<file path="config.mk">
export PLATFORM = ihp-sg13g2
export DESIGN_NAME = alu_arbiter
export DESIGN_NICKNAME = d
export VERILOG_FILES = /design/src/rtl/alu_pkg.sv /design/src/rtl/Alu.sv /design/src/rtl/alu_arbiter.sv
export SDC_FILE = /design/constraint.sdc
export NUM_CORES = 1
export LEC_CHECK = 0
export ABC_AREA = 1
export BUFFER_PORTS_ARGS = -buffer_cell sg13g2_buf_4
export CORE_AREA = 18 18 208 211
export DETAILED_ROUTE_END_ITERATION = 6
export DIE_AREA = 0 0 226 229
export GPL_ROUTABILITY_DRIVEN = 0
export HOLD_SLACK_MARGIN = 0.06
export PLACE_DENSITY_LB_ADDON = 0.05
export SLEW_MARGIN = 15
export SYNTH_ARGS = -nofsm -noshare
export SYNTH_HDL_FRONTEND = slang
export SYNTH_SLANG_ARGS = --single-unit
</file>
<file path="constraint.sdc">
create_clock -name clk -period 3.4 [get_ports clk]
set_input_delay 0.68 -clock clk [delete_from_list [all_inputs] [get_ports clk]]
set_output_delay 0.68 -clock clk [all_outputs]
set_load 0.005 [all_outputs]
</file>
<file path="src/rtl/alu_pkg.sv">
// Shared definitions for the ALU and its two-requester arbiter:
// opcodes, arbiter FSM encoding and the opcode legality check.
package alu_pkg;

  localparam logic [2:0] OP_AND = 3'b000;
  localparam logic [2:0] OP_OR  = 3'b001;
  localparam logic [2:0] OP_ADD = 3'b010;
  localparam logic [2:0] OP_NOR = 3'b100;
  localparam logic [2:0] OP_XOR = 3'b101;
  localparam logic [2:0] OP_SUB = 3'b110;

  typedef enum logic [1:0] {
    ST_IDLE = 2'd0,
    ST_EXEC = 2'd1,
    ST_RESP = 2'd2
  } state_t;

  // 011 and 111 are the only unused encodings.
  function automatic logic op_legal(input logic [2:0] op);
    return op[1:0] != 2'b11;
  endfunction

endpackage

</file>
<file path="src/rtl/Alu.sv">
// Combinational ALU: logic ops, add/sub with overflow (signed or carry/borrow
// depending on unsig) and an a<b compare flag.
module Alu
  import alu_pkg::*;
#(
  parameter int W = 32
) (
  input  logic [W-1:0] a,
  input  logic [W-1:0] b,
  input  logic [2:0]   op,
  input  logic         unsig,
  output logic [W-1:0] aluout,
  output logic         overflow,
  output logic         compout
);

  logic         sub;
  logic [W-1:0] b_eff;
  logic [W:0]   sum;

  always_comb begin
    sub      = (op == OP_SUB);
    b_eff    = sub ? ~b : b;
    sum      = {1'b0, a} + {1'b0, b_eff} + {{W{1'b0}}, sub};
    compout  = unsig ? (a < b) : ($signed(a) < $signed(b));
    aluout   = '0;
    overflow = 1'b0;
    case (op)
      OP_AND: aluout = a & b;
      OP_OR:  aluout = a | b;
      OP_NOR: aluout = ~(a | b);
      OP_XOR: aluout = a ^ b;
      OP_ADD, OP_SUB: begin
        aluout = sum[W-1:0];
        // Unsigned: carry out for ADD, borrow (no carry) for SUB.
        overflow = unsig ? (sum[W] ^ sub)
                         : ((a[W-1] == b_eff[W-1]) && (sum[W-1] != a[W-1]));
      end
      default: ;
    endcase
  end

endmodule

</file>
<file path="src/rtl/alu_arbiter.sv">
// Round-robin arbiter sharing one Alu between two valid/ready requesters;
// one operation in flight, result returned on a tagged response channel.
module alu_arbiter
  import alu_pkg::*;
#(
  parameter int W     = 32,
  parameter int CNT_W = 16
) (
  input  logic             clk,
  input  logic             rst_n,
  input  logic [1:0]       req_valid,
  output logic [1:0]       req_ready,
  input  logic [W-1:0]     req_a0,
  input  logic [W-1:0]     req_b0,
  input  logic [W-1:0]     req_a1,
  input  logic [W-1:0]     req_b1,
  input  logic [2:0]       req_op0,
  input  logic [2:0]       req_op1,
  input  logic             req_unsig0,
  input  logic             req_unsig1,
  output logic             rsp_valid,
  input  logic             rsp_ready,
  output logic             rsp_id,
  output logic [W-1:0]     rsp_result,
  output logic             rsp_overflow,
  output logic             rsp_compout,
  output logic             rsp_err,
  output logic [CNT_W-1:0] ops_done
);

  state_t           state_reg, state_next;
  logic             prio_reg;
  logic [W-1:0]     a_reg, b_reg;
  logic [2:0]       op_reg;
  logic             unsig_reg, id_reg;
  logic             rsp_id_reg, rsp_ovf_reg, rsp_cmp_reg, rsp_err_reg;
  logic [W-1:0]     rsp_result_reg;
  logic [CNT_W-1:0] ops_done_reg;

  logic             req_any, gnt_id, legal;
  logic [W-1:0]     alu_out;
  logic             alu_ovf, alu_cmp;

  assign req_any = |req_valid;
  assign gnt_id  = req_valid[prio_reg] ? prio_reg : ~prio_reg;
  assign legal   = op_legal(op_reg);

  generate
    for (genvar gi = 0; gi < 2; gi++) begin : g_ready
      localparam logic ID = 1'(gi);
      assign req_ready[gi] = (state_reg == ST_IDLE) && req_valid[gi] && (gnt_id == ID);
    end
  endgenerate

  // Alu inputs come only from the latched operands so they never toggle outside EXEC.
  Alu #(.W(W)) u_alu (
    .a        (a_reg),
    .b        (b_reg),
    .op       (op_reg),
    .unsig    (unsig_reg),
    .aluout   (alu_out),
    .overflow (alu_ovf),
    .compout  (alu_cmp)
  );

  always_comb begin
    state_next = state_reg;
    case (state_reg)
      ST_IDLE: if (req_any) state_next = ST_EXEC;
      ST_EXEC: state_next = ST_RESP;
      ST_RESP: if (rsp_ready) state_next = ST_IDLE;
      default: state_next = ST_IDLE;
    endcase
  end

  always_ff @(posedge clk or negedge rst_n) begin
    if (!rst_n) begin
      state_reg      <= ST_IDLE;
      prio_reg       <= 1'b0;
      a_reg          <= '0;
      b_reg          <= '0;
      op_reg         <= '0;
      unsig_reg      <= 1'b0;
      id_reg         <= 1'b0;
      rsp_id_reg     <= 1'b0;
      rsp_result_reg <= '0;
      rsp_ovf_reg    <= 1'b0;
      rsp_cmp_reg    <= 1'b0;
      rsp_err_reg    <= 1'b0;
      ops_done_reg   <= '0;
    end else begin
      state_reg <= state_next;
      case (state_reg)
        ST_IDLE: if (req_any) begin
          a_reg     <= gnt_id ? req_a1 : req_a0;
          b_reg     <= gnt_id ? req_b1 : req_b0;
          op_reg    <= gnt_id ? req_op1 : req_op0;
          unsig_reg <= gnt_id ? req_unsig1 : req_unsig0;
          id_reg    <= gnt_id;
          prio_reg  <= ~gnt_id;
        end
        ST_EXEC: begin
          rsp_id_reg     <= id_reg;
          rsp_result_reg <= legal ? alu_out : '0;
          rsp_ovf_reg    <= legal & alu_ovf;
          rsp_cmp_reg    <= legal & alu_cmp;
          rsp_err_reg    <= ~legal;
        end
        ST_RESP: if (rsp_ready) ops_done_reg <= ops_done_reg + CNT_W'(1);
        default: ;
      endcase
    end
  end

  assign rsp_valid    = (state_reg == ST_RESP);
  assign rsp_id       = rsp_id_reg;
  assign rsp_result   = rsp_result_reg;
  assign rsp_overflow = rsp_ovf_reg;
  assign rsp_compout  = rsp_cmp_reg;
  assign rsp_err      = rsp_err_reg;
  assign ops_done     = ops_done_reg;

endmodule

</file>
# Word-level counts from Yosys, hierarchy flattened
# Index checks and enable logic that the tools add are counted.
dict set report classes {
  add_sub_neg 3
  magnitude_cmp 3
  eq_ne 12
  n_mux 16
  n_bitwise 11
  n_reduce_logical 12
}
# op count
set ops {}
lappend ops {{32-bit case mux with 5 select lines} 1}
lappend ops {{32-bit two-way mux} 4}
lappend ops {{32-bit < comparator} 2}
lappend ops {{32-bit NOT} 2}
lappend ops {{32-bit by 32-bit adder with 33-bit output} 1}
lappend ops {{33-bit by 1-bit adder with 33-bit output} 1}
lappend ops {{32-bit bitwise AND} 1}
lappend ops {{32-bit OR} 1}
lappend ops {{32-bit XOR} 1}
lappend ops {{16-bit by 1-bit adder with 16-bit output, second input constant} 1}
lappend ops {{3-bit == test, second input constant} 3}
lappend ops {{1-bit two-way mux} 7}
lappend ops {{2-bit case mux with 3 select lines} 1}
lappend ops {{2-bit AND reduction} 3}
lappend ops {{1-bit logical AND} 5}
lappend ops {{2-bit two-way mux} 2}
lappend ops {{2-bit != test, second input constant} 2}
lappend ops {{2-bit OR reduction} 2}
lappend ops {{3-bit by 1-bit == test with 1-bit output, second input constant} 1}
lappend ops {{3-bit by 2-bit == test with 1-bit output, second input constant} 1}
lappend ops {{3-bit zero test} 1}
lappend ops {{3-bit two-way mux} 1}
lappend ops {{1-bit NOT} 3}
lappend ops {{1-bit bitwise AND} 2}
lappend ops {{8 further kinds} 8}
dict set report totals {
  regBits 124
  inputBits 141
  out_inout_bits 55
  elab_cells 70
}

# Depth between registers and ports, before layout
dict set report logic_depth {
  ltp_word 9
  depth_mapped 41
  ltp_nobuf 39
}

# By module
# A second synthesis with hierarchy kept.
dict set report unflattened {
  cells_unflattened 1350
  area_unflattened_um2 16180.5
}
# mod n_inst cells_each area_each_um2 seq_area_each_um2
set by_module_without_submodules {}
lappend by_module_without_submodules {alu_arbiter 1 581 9718.8 6074.6}
lappend by_module_without_submodules {Alu 1 769 6461.7 0.0}

# Worst setup path before layout
# No wires, ideal clock.
dict set report synth_path {
  kind {register to register}
  startpoint {reg op_reg[0]}
  endpoint {reg rsp_ovf_reg (netlist: rsp_overflow)}
  setup_time_ns 0.118
  t_arrival_ns 2.944
  t_required_ns 3.282
  setup_slack_ns 0.338
  stages_incl_launch_ff 41
  n_path_buf 2
  period_less_slack_ns 3.062
  path_cell_list {dfrbpq_1 > buf_8 > inv_2 > nand3_1 > buf_4 > o21ai_1 > a21oi_2 > nand2_2 > nand3_1 > nand2_2 > nand2_2 > nand2_2 > nand3_1 > nand2_2 > nand3_1 > nand2_2 > nand3_1 > nand2_2 > [5 not listed] > nand2_2 > nand3_1 > nand2_2 > nand3_1 > nand2_2 > nand3_1 > nand2_2 > nand3_1 > nand2_2 > nand3_1 > nand2_2 > nand4_1 > nand2_2 > nand2_2 > nand2_2 > nand3_1 > nand2_1 > nand2_2}
}
dict set report synth_between {
  elab_chain_len 9
  elab_cells_between_ends 14
  cone_classes {add/sub (2); eq/ne (5); mux (3); bitwise (2); reduce/logical (2)}
}
# item line_no
set synth_lines {}
lappend synth_lines {{from (decl)} alu_arbiter.sv:34} ;# logic [2:0] op_reg;
lappend synth_lines {{from (signal assigned)} alu_arbiter.sv:97} ;# op_reg <= gnt_id ? req_op1 : req_op0;
lappend synth_lines {{3-bit == test} {Alu.sv:22, Alu.sv:28}}
lappend synth_lines {{32-bit two-way mux} Alu.sv:23} ;# b_eff = sub ? ~b : b;
lappend synth_lines {{32-bit by 32-bit adder with 33-bit output} Alu.sv:24} ;# sum = {1'b0, a} + {1'b0, b_eff} + {{W{1'b0}}, sub};
lappend synth_lines {{33-bit by 1-bit adder with 33-bit output} Alu.sv:24}
lappend synth_lines {{1-bit != test} Alu.sv:37} ;# : ((a[W-1] == b_eff[W-1]) && (sum[W-1] != a[W-1]));
lappend synth_lines {{1-bit logical AND} Alu.sv:37}
lappend synth_lines {{1-bit two-way mux} Alu.sv:36} ;# overflow = unsig ? (sum[W] ^ sub)
lappend synth_lines {{1-bit two-way mux} Alu.sv:28} ;# case (op)
lappend synth_lines {{1-bit bitwise AND (*)} alu_arbiter.sv:105} ;# rsp_ovf_reg <= legal & alu_ovf;
lappend synth_lines {{to (signal assigned)} alu_arbiter.sv:105}
lappend synth_lines {{to (decl)} alu_arbiter.sv:36} ;# logic rsp_id_reg, rsp_ovf_reg, rsp_cmp_reg, rsp_err_reg;
# Mark *: on every way between the ends. The rest lies on a longest branch, timed or not.
# A chain may end at the register's enable or synchronous reset.

# Final worst setup path
dict set report layout_path {
  startpoint {reg op_reg[1]}
  endpoint {reg rsp_result_reg[18] (netlist: rsp_result[18])}
}
dict set report layout_between {
  elab_chain_len 6
  elab_cells_between_ends 13
  cone_classes {add/sub (2); eq/ne (6); mux (3); reduce/logical (2)}
}
# item line_no
set layout_lines {}
lappend layout_lines {{3-bit == test} {Alu.sv:22, Alu.sv:28}}
lappend layout_lines {{32-bit two-way mux} Alu.sv:23}
lappend layout_lines {{32-bit by 32-bit adder with 33-bit output} Alu.sv:24}
lappend layout_lines {{33-bit by 1-bit adder with 33-bit output} Alu.sv:24}
lappend layout_lines {{32-bit case mux with 5 select lines} Alu.sv:28}
lappend layout_lines {{32-bit two-way mux (*)} alu_arbiter.sv:104} ;# rsp_result_reg <= legal ? alu_out : '0;
lappend layout_lines {{to (signal assigned)} alu_arbiter.sv:104}
lappend layout_lines {{to (decl)} alu_arbiter.sv:37} ;# logic [W-1:0] rsp_result_reg;
# Marks and branches as above.

==> metrics.md <==
| Metric | Value |
|---|---|
| Clk_skew | 0.00978 ns |
| R2R cell count | 43 |
| Largest net degree at the start of global routing | 17 |
| Total track usage | 0.103 |
| CP endpoint | rsp_result[18] |
| Finished Core Util | 0.581 |
| Reg-to-Reg End | rsp_result[18] |
| Slowest stage cell, crit path | dfrbpq_1 |
| Chip height | 229 um |
| Most used cell, CP | buf_1 |
| Top cells by area, synth | dfrbpq_1 (38%), nand2_1 (11%), nor2_1 (8.2%) |
| F_max | 291 MHz |
| Final worst slack | -0.0315 ns |
| Core Region | 35,800 um^2 |
| WS Path Type | flop to flop |
| Cell row count | 50 |
| Die ar. | 51,800 um^2 |
| Antenna cells | 0 |
| Setup Viol. Count Final | 1 |
| CTS tree | done |
| Synth top area share | 0.380 |
| Leakage | 1.06 uW |
| Vias per Instance | 5.77 |
| CP endpoint kind | flop |
| Hold Path Class | flop to flop |
| Initial antenna violation count | 0 |
| Seq cells post-synth | 124 |
| Clk sinks | 124 |
| Failing checks | max-fanout violations, negative setup slack |
| Fin. max-slew vios | 0 |
| Reg2reg start | op_reg[1] |
| Pwr Density | 471 nW/um^2 |
| Vias | 9,353 |
| Worst Path Arrival | 3.69 ns |
| Post-DR wirelength/cell | 25.2 um |
| Synth warn | 1 |
| Final hold vios | 0 |
| CP peak stage delay | 0.18 ns |
| Clock Path Buffers | 3 |
| Initial DRC count | 463 |
| Die W | 226 um |
| Net Count, Synth | 1,448 |
| Unique masters post-synth | 29 |
| RSZ-0062 raised after global routing | yes |
| Share of layout cells above drive strength 1 | 0.173 |
| Htree depth | 5 |
| Worst-path clk slew | 0.03 ns |
| Final Cycle Share | 1.01 |
| R2R setup slack | -0.03 ns |
| Most common cell in the netlist | nand2_1 |
| Final min period | 3.43 ns |
| Area Overhead vs Synth | 30.3% |
| Final instance area | 20,800 um^2 |
| Worst skew pair latency | 0.37 ns |
| CTS Hold Buffers Added | 0 |
| VDD IR max | 14.6 mV |
| Top_reg_cell synth | dfrbpq_1 |
| Maxcap violations | 0 |
| Cell taking the most area after synthesis | dfrbpq_1 |
| Synth Instances | 1,307 |
| Seq/Total Area, Yosys | 0.380 |
| Max-fanout violation count | 1 |
| Routed Antenna Nets | 0 |
| Clock root buffer | buf_8 |
| TritonCTS Buffers | 49 |
| Relative slew slack | 0.809 |
| DPL Wire Length | 33,200 um |
| Worst-margin pin slew | 0.479 ns |
| First-pass GRT wire length | 62,100 um |
| Crit path launch | op_reg[1] |
| Final wirelength | 40,900 um |
| Fin nets | 1,761 |
| Vias in the first global route | 9,290 |
| Required @ worst endpoint | 3.66 ns |
| Status | finished with violations |
| Filler cells | 2,114 |
| Initial Utilization | 0.446 |
| Area after DPL | 19,000 um^2 |
| Post-synth top cells | nand2_1 (235), nor2_1 (181), inv_1 (176) |
| Port Buffers | 195 |
| Setup crit start kind | flop |
| GR Overflow Total | 0 |
| Mapped Area | 16,000 um^2 |
| Iteration count of the initial detailed-routing pass | 5 |
| Tapcells | 0 |
| Detailed-route DRC error count | 0 |
| Mean Syn Cell Area | 12.2 um^2 |
| IO Pins | 196 |
| Worst-path maximum fanout | 3 |
## worst min-delay path by stage
stage	startpoint	cells after the start	slack [ns]	end
floorplan	ops_done[15]	1	0.27	ops_done[15]
global placement	ops_done[15]	1	0.28	ops_done[15]
detailed placement	ops_done[15]	1	0.28	ops_done[15]
CTS	ops_done[15]	1	0.28	ops_done[15]
global route	ops_done[12]	1	0.30	ops_done[12]
finish	ops_done[15]	1	0.28	ops_done[15]
## through the flow
step / TNS [ns] / hold WS, ns / total power (uW) / setup WS (ns) / std cells
finish: -0.0315 / 0.283 / 9800 / -0.0315 / 1622
detailed placement: -0.0790 / 0.283 / 7650 / -0.0605 / 1532
floorplan: 0 / 0.268 / 6270 / 0.338 / 1307
CTS: 0 / 0.285 / 9660 / 0.0198 / 1587
global route: -2.10 / 0.296 / 10500 / -0.355 / 1622
global placement: 0 / 0.276 / 7620 / 0.0860 / 1532
## worst max-delay path, delay by kind of cell (launching register included)
kind,cells,cell delay [ns]
AO/OA/AOI/OAI,3,0.26
flip-flops,1,0.18
buffers and inverters,18,1.21
AND/OR/NAND/NOR,22,1.65
## layout by cell type (no fill, tap or decap), drive strengths merged, types with 2 or more instances in the layout
cell type | netlist | routed
a21o | 10 | 10
a21oi | 72 | 72
a221oi | 9 | 9
a22oi | 66 | 66
and2 | 2 | 2
buf | 59 | 370
dfrbpq | 124 | 124
inv | 177 | 181
nand2 | 254 | 254
nand2b | 16 | 16
nand3 | 101 | 101
nand3b | 22 | 22
nand4 | 8 | 8
nor2 | 183 | 183
nor2b | 27 | 27
nor3 | 10 | 10
nor4 | 2 | 2
o21ai | 111 | 111
xnor2 | 43 | 43
xor2 | 9 | 9
## per-layer routing
layer | wire length, um | GRT usage | vias to the layer above
Metal5 | 52 | 0 | -
Metal4 | 961 | 0.000688 | 6
Metal3 | 18700 | 0.172 | 156
Metal2 | 21200 | 0.248 | 4205
Metal1 | - | - | 4986
## layout make-up
cell class                      instances  area [um^2]  share of cell area
Clock inverter                          4         21.8             0.00105
Timing Repair Buffer                  321         3760               0.181
Multi-Input combinational cell        947         8500               0.408
Sequential cell                       124         6080               0.292
Clock buffer                           49         1500              0.0722
Inverter                              177          965              0.0464
## power breakdown
| part | switching [uW] | total, uW | internal (uW) |
|---|---|---|---|
| clock network | 571 | 1970 | 1400 |
| logic | 2680 | 4540 | 1860 |
| registers | 407 | 3300 | 2890 |
| total | 3650 | 9800 | 6150 |
## cell families after synthesis
group           share of synthesized area
compound gates                      0.165
xor+xnor                           0.0472
buf+inv                            0.0898
flops                               0.380
mux                               0.00114
simple gates                        0.317
## what timing repair did
item | in CTS | in global routing
resized for setup | 0 | 10
endpoints found under the setup margin | 2 | 9
pin swaps | 0 | 4
setup buffers | 2 | 35
cloned | 0 | 0
(Power assumes the default switching activity.)
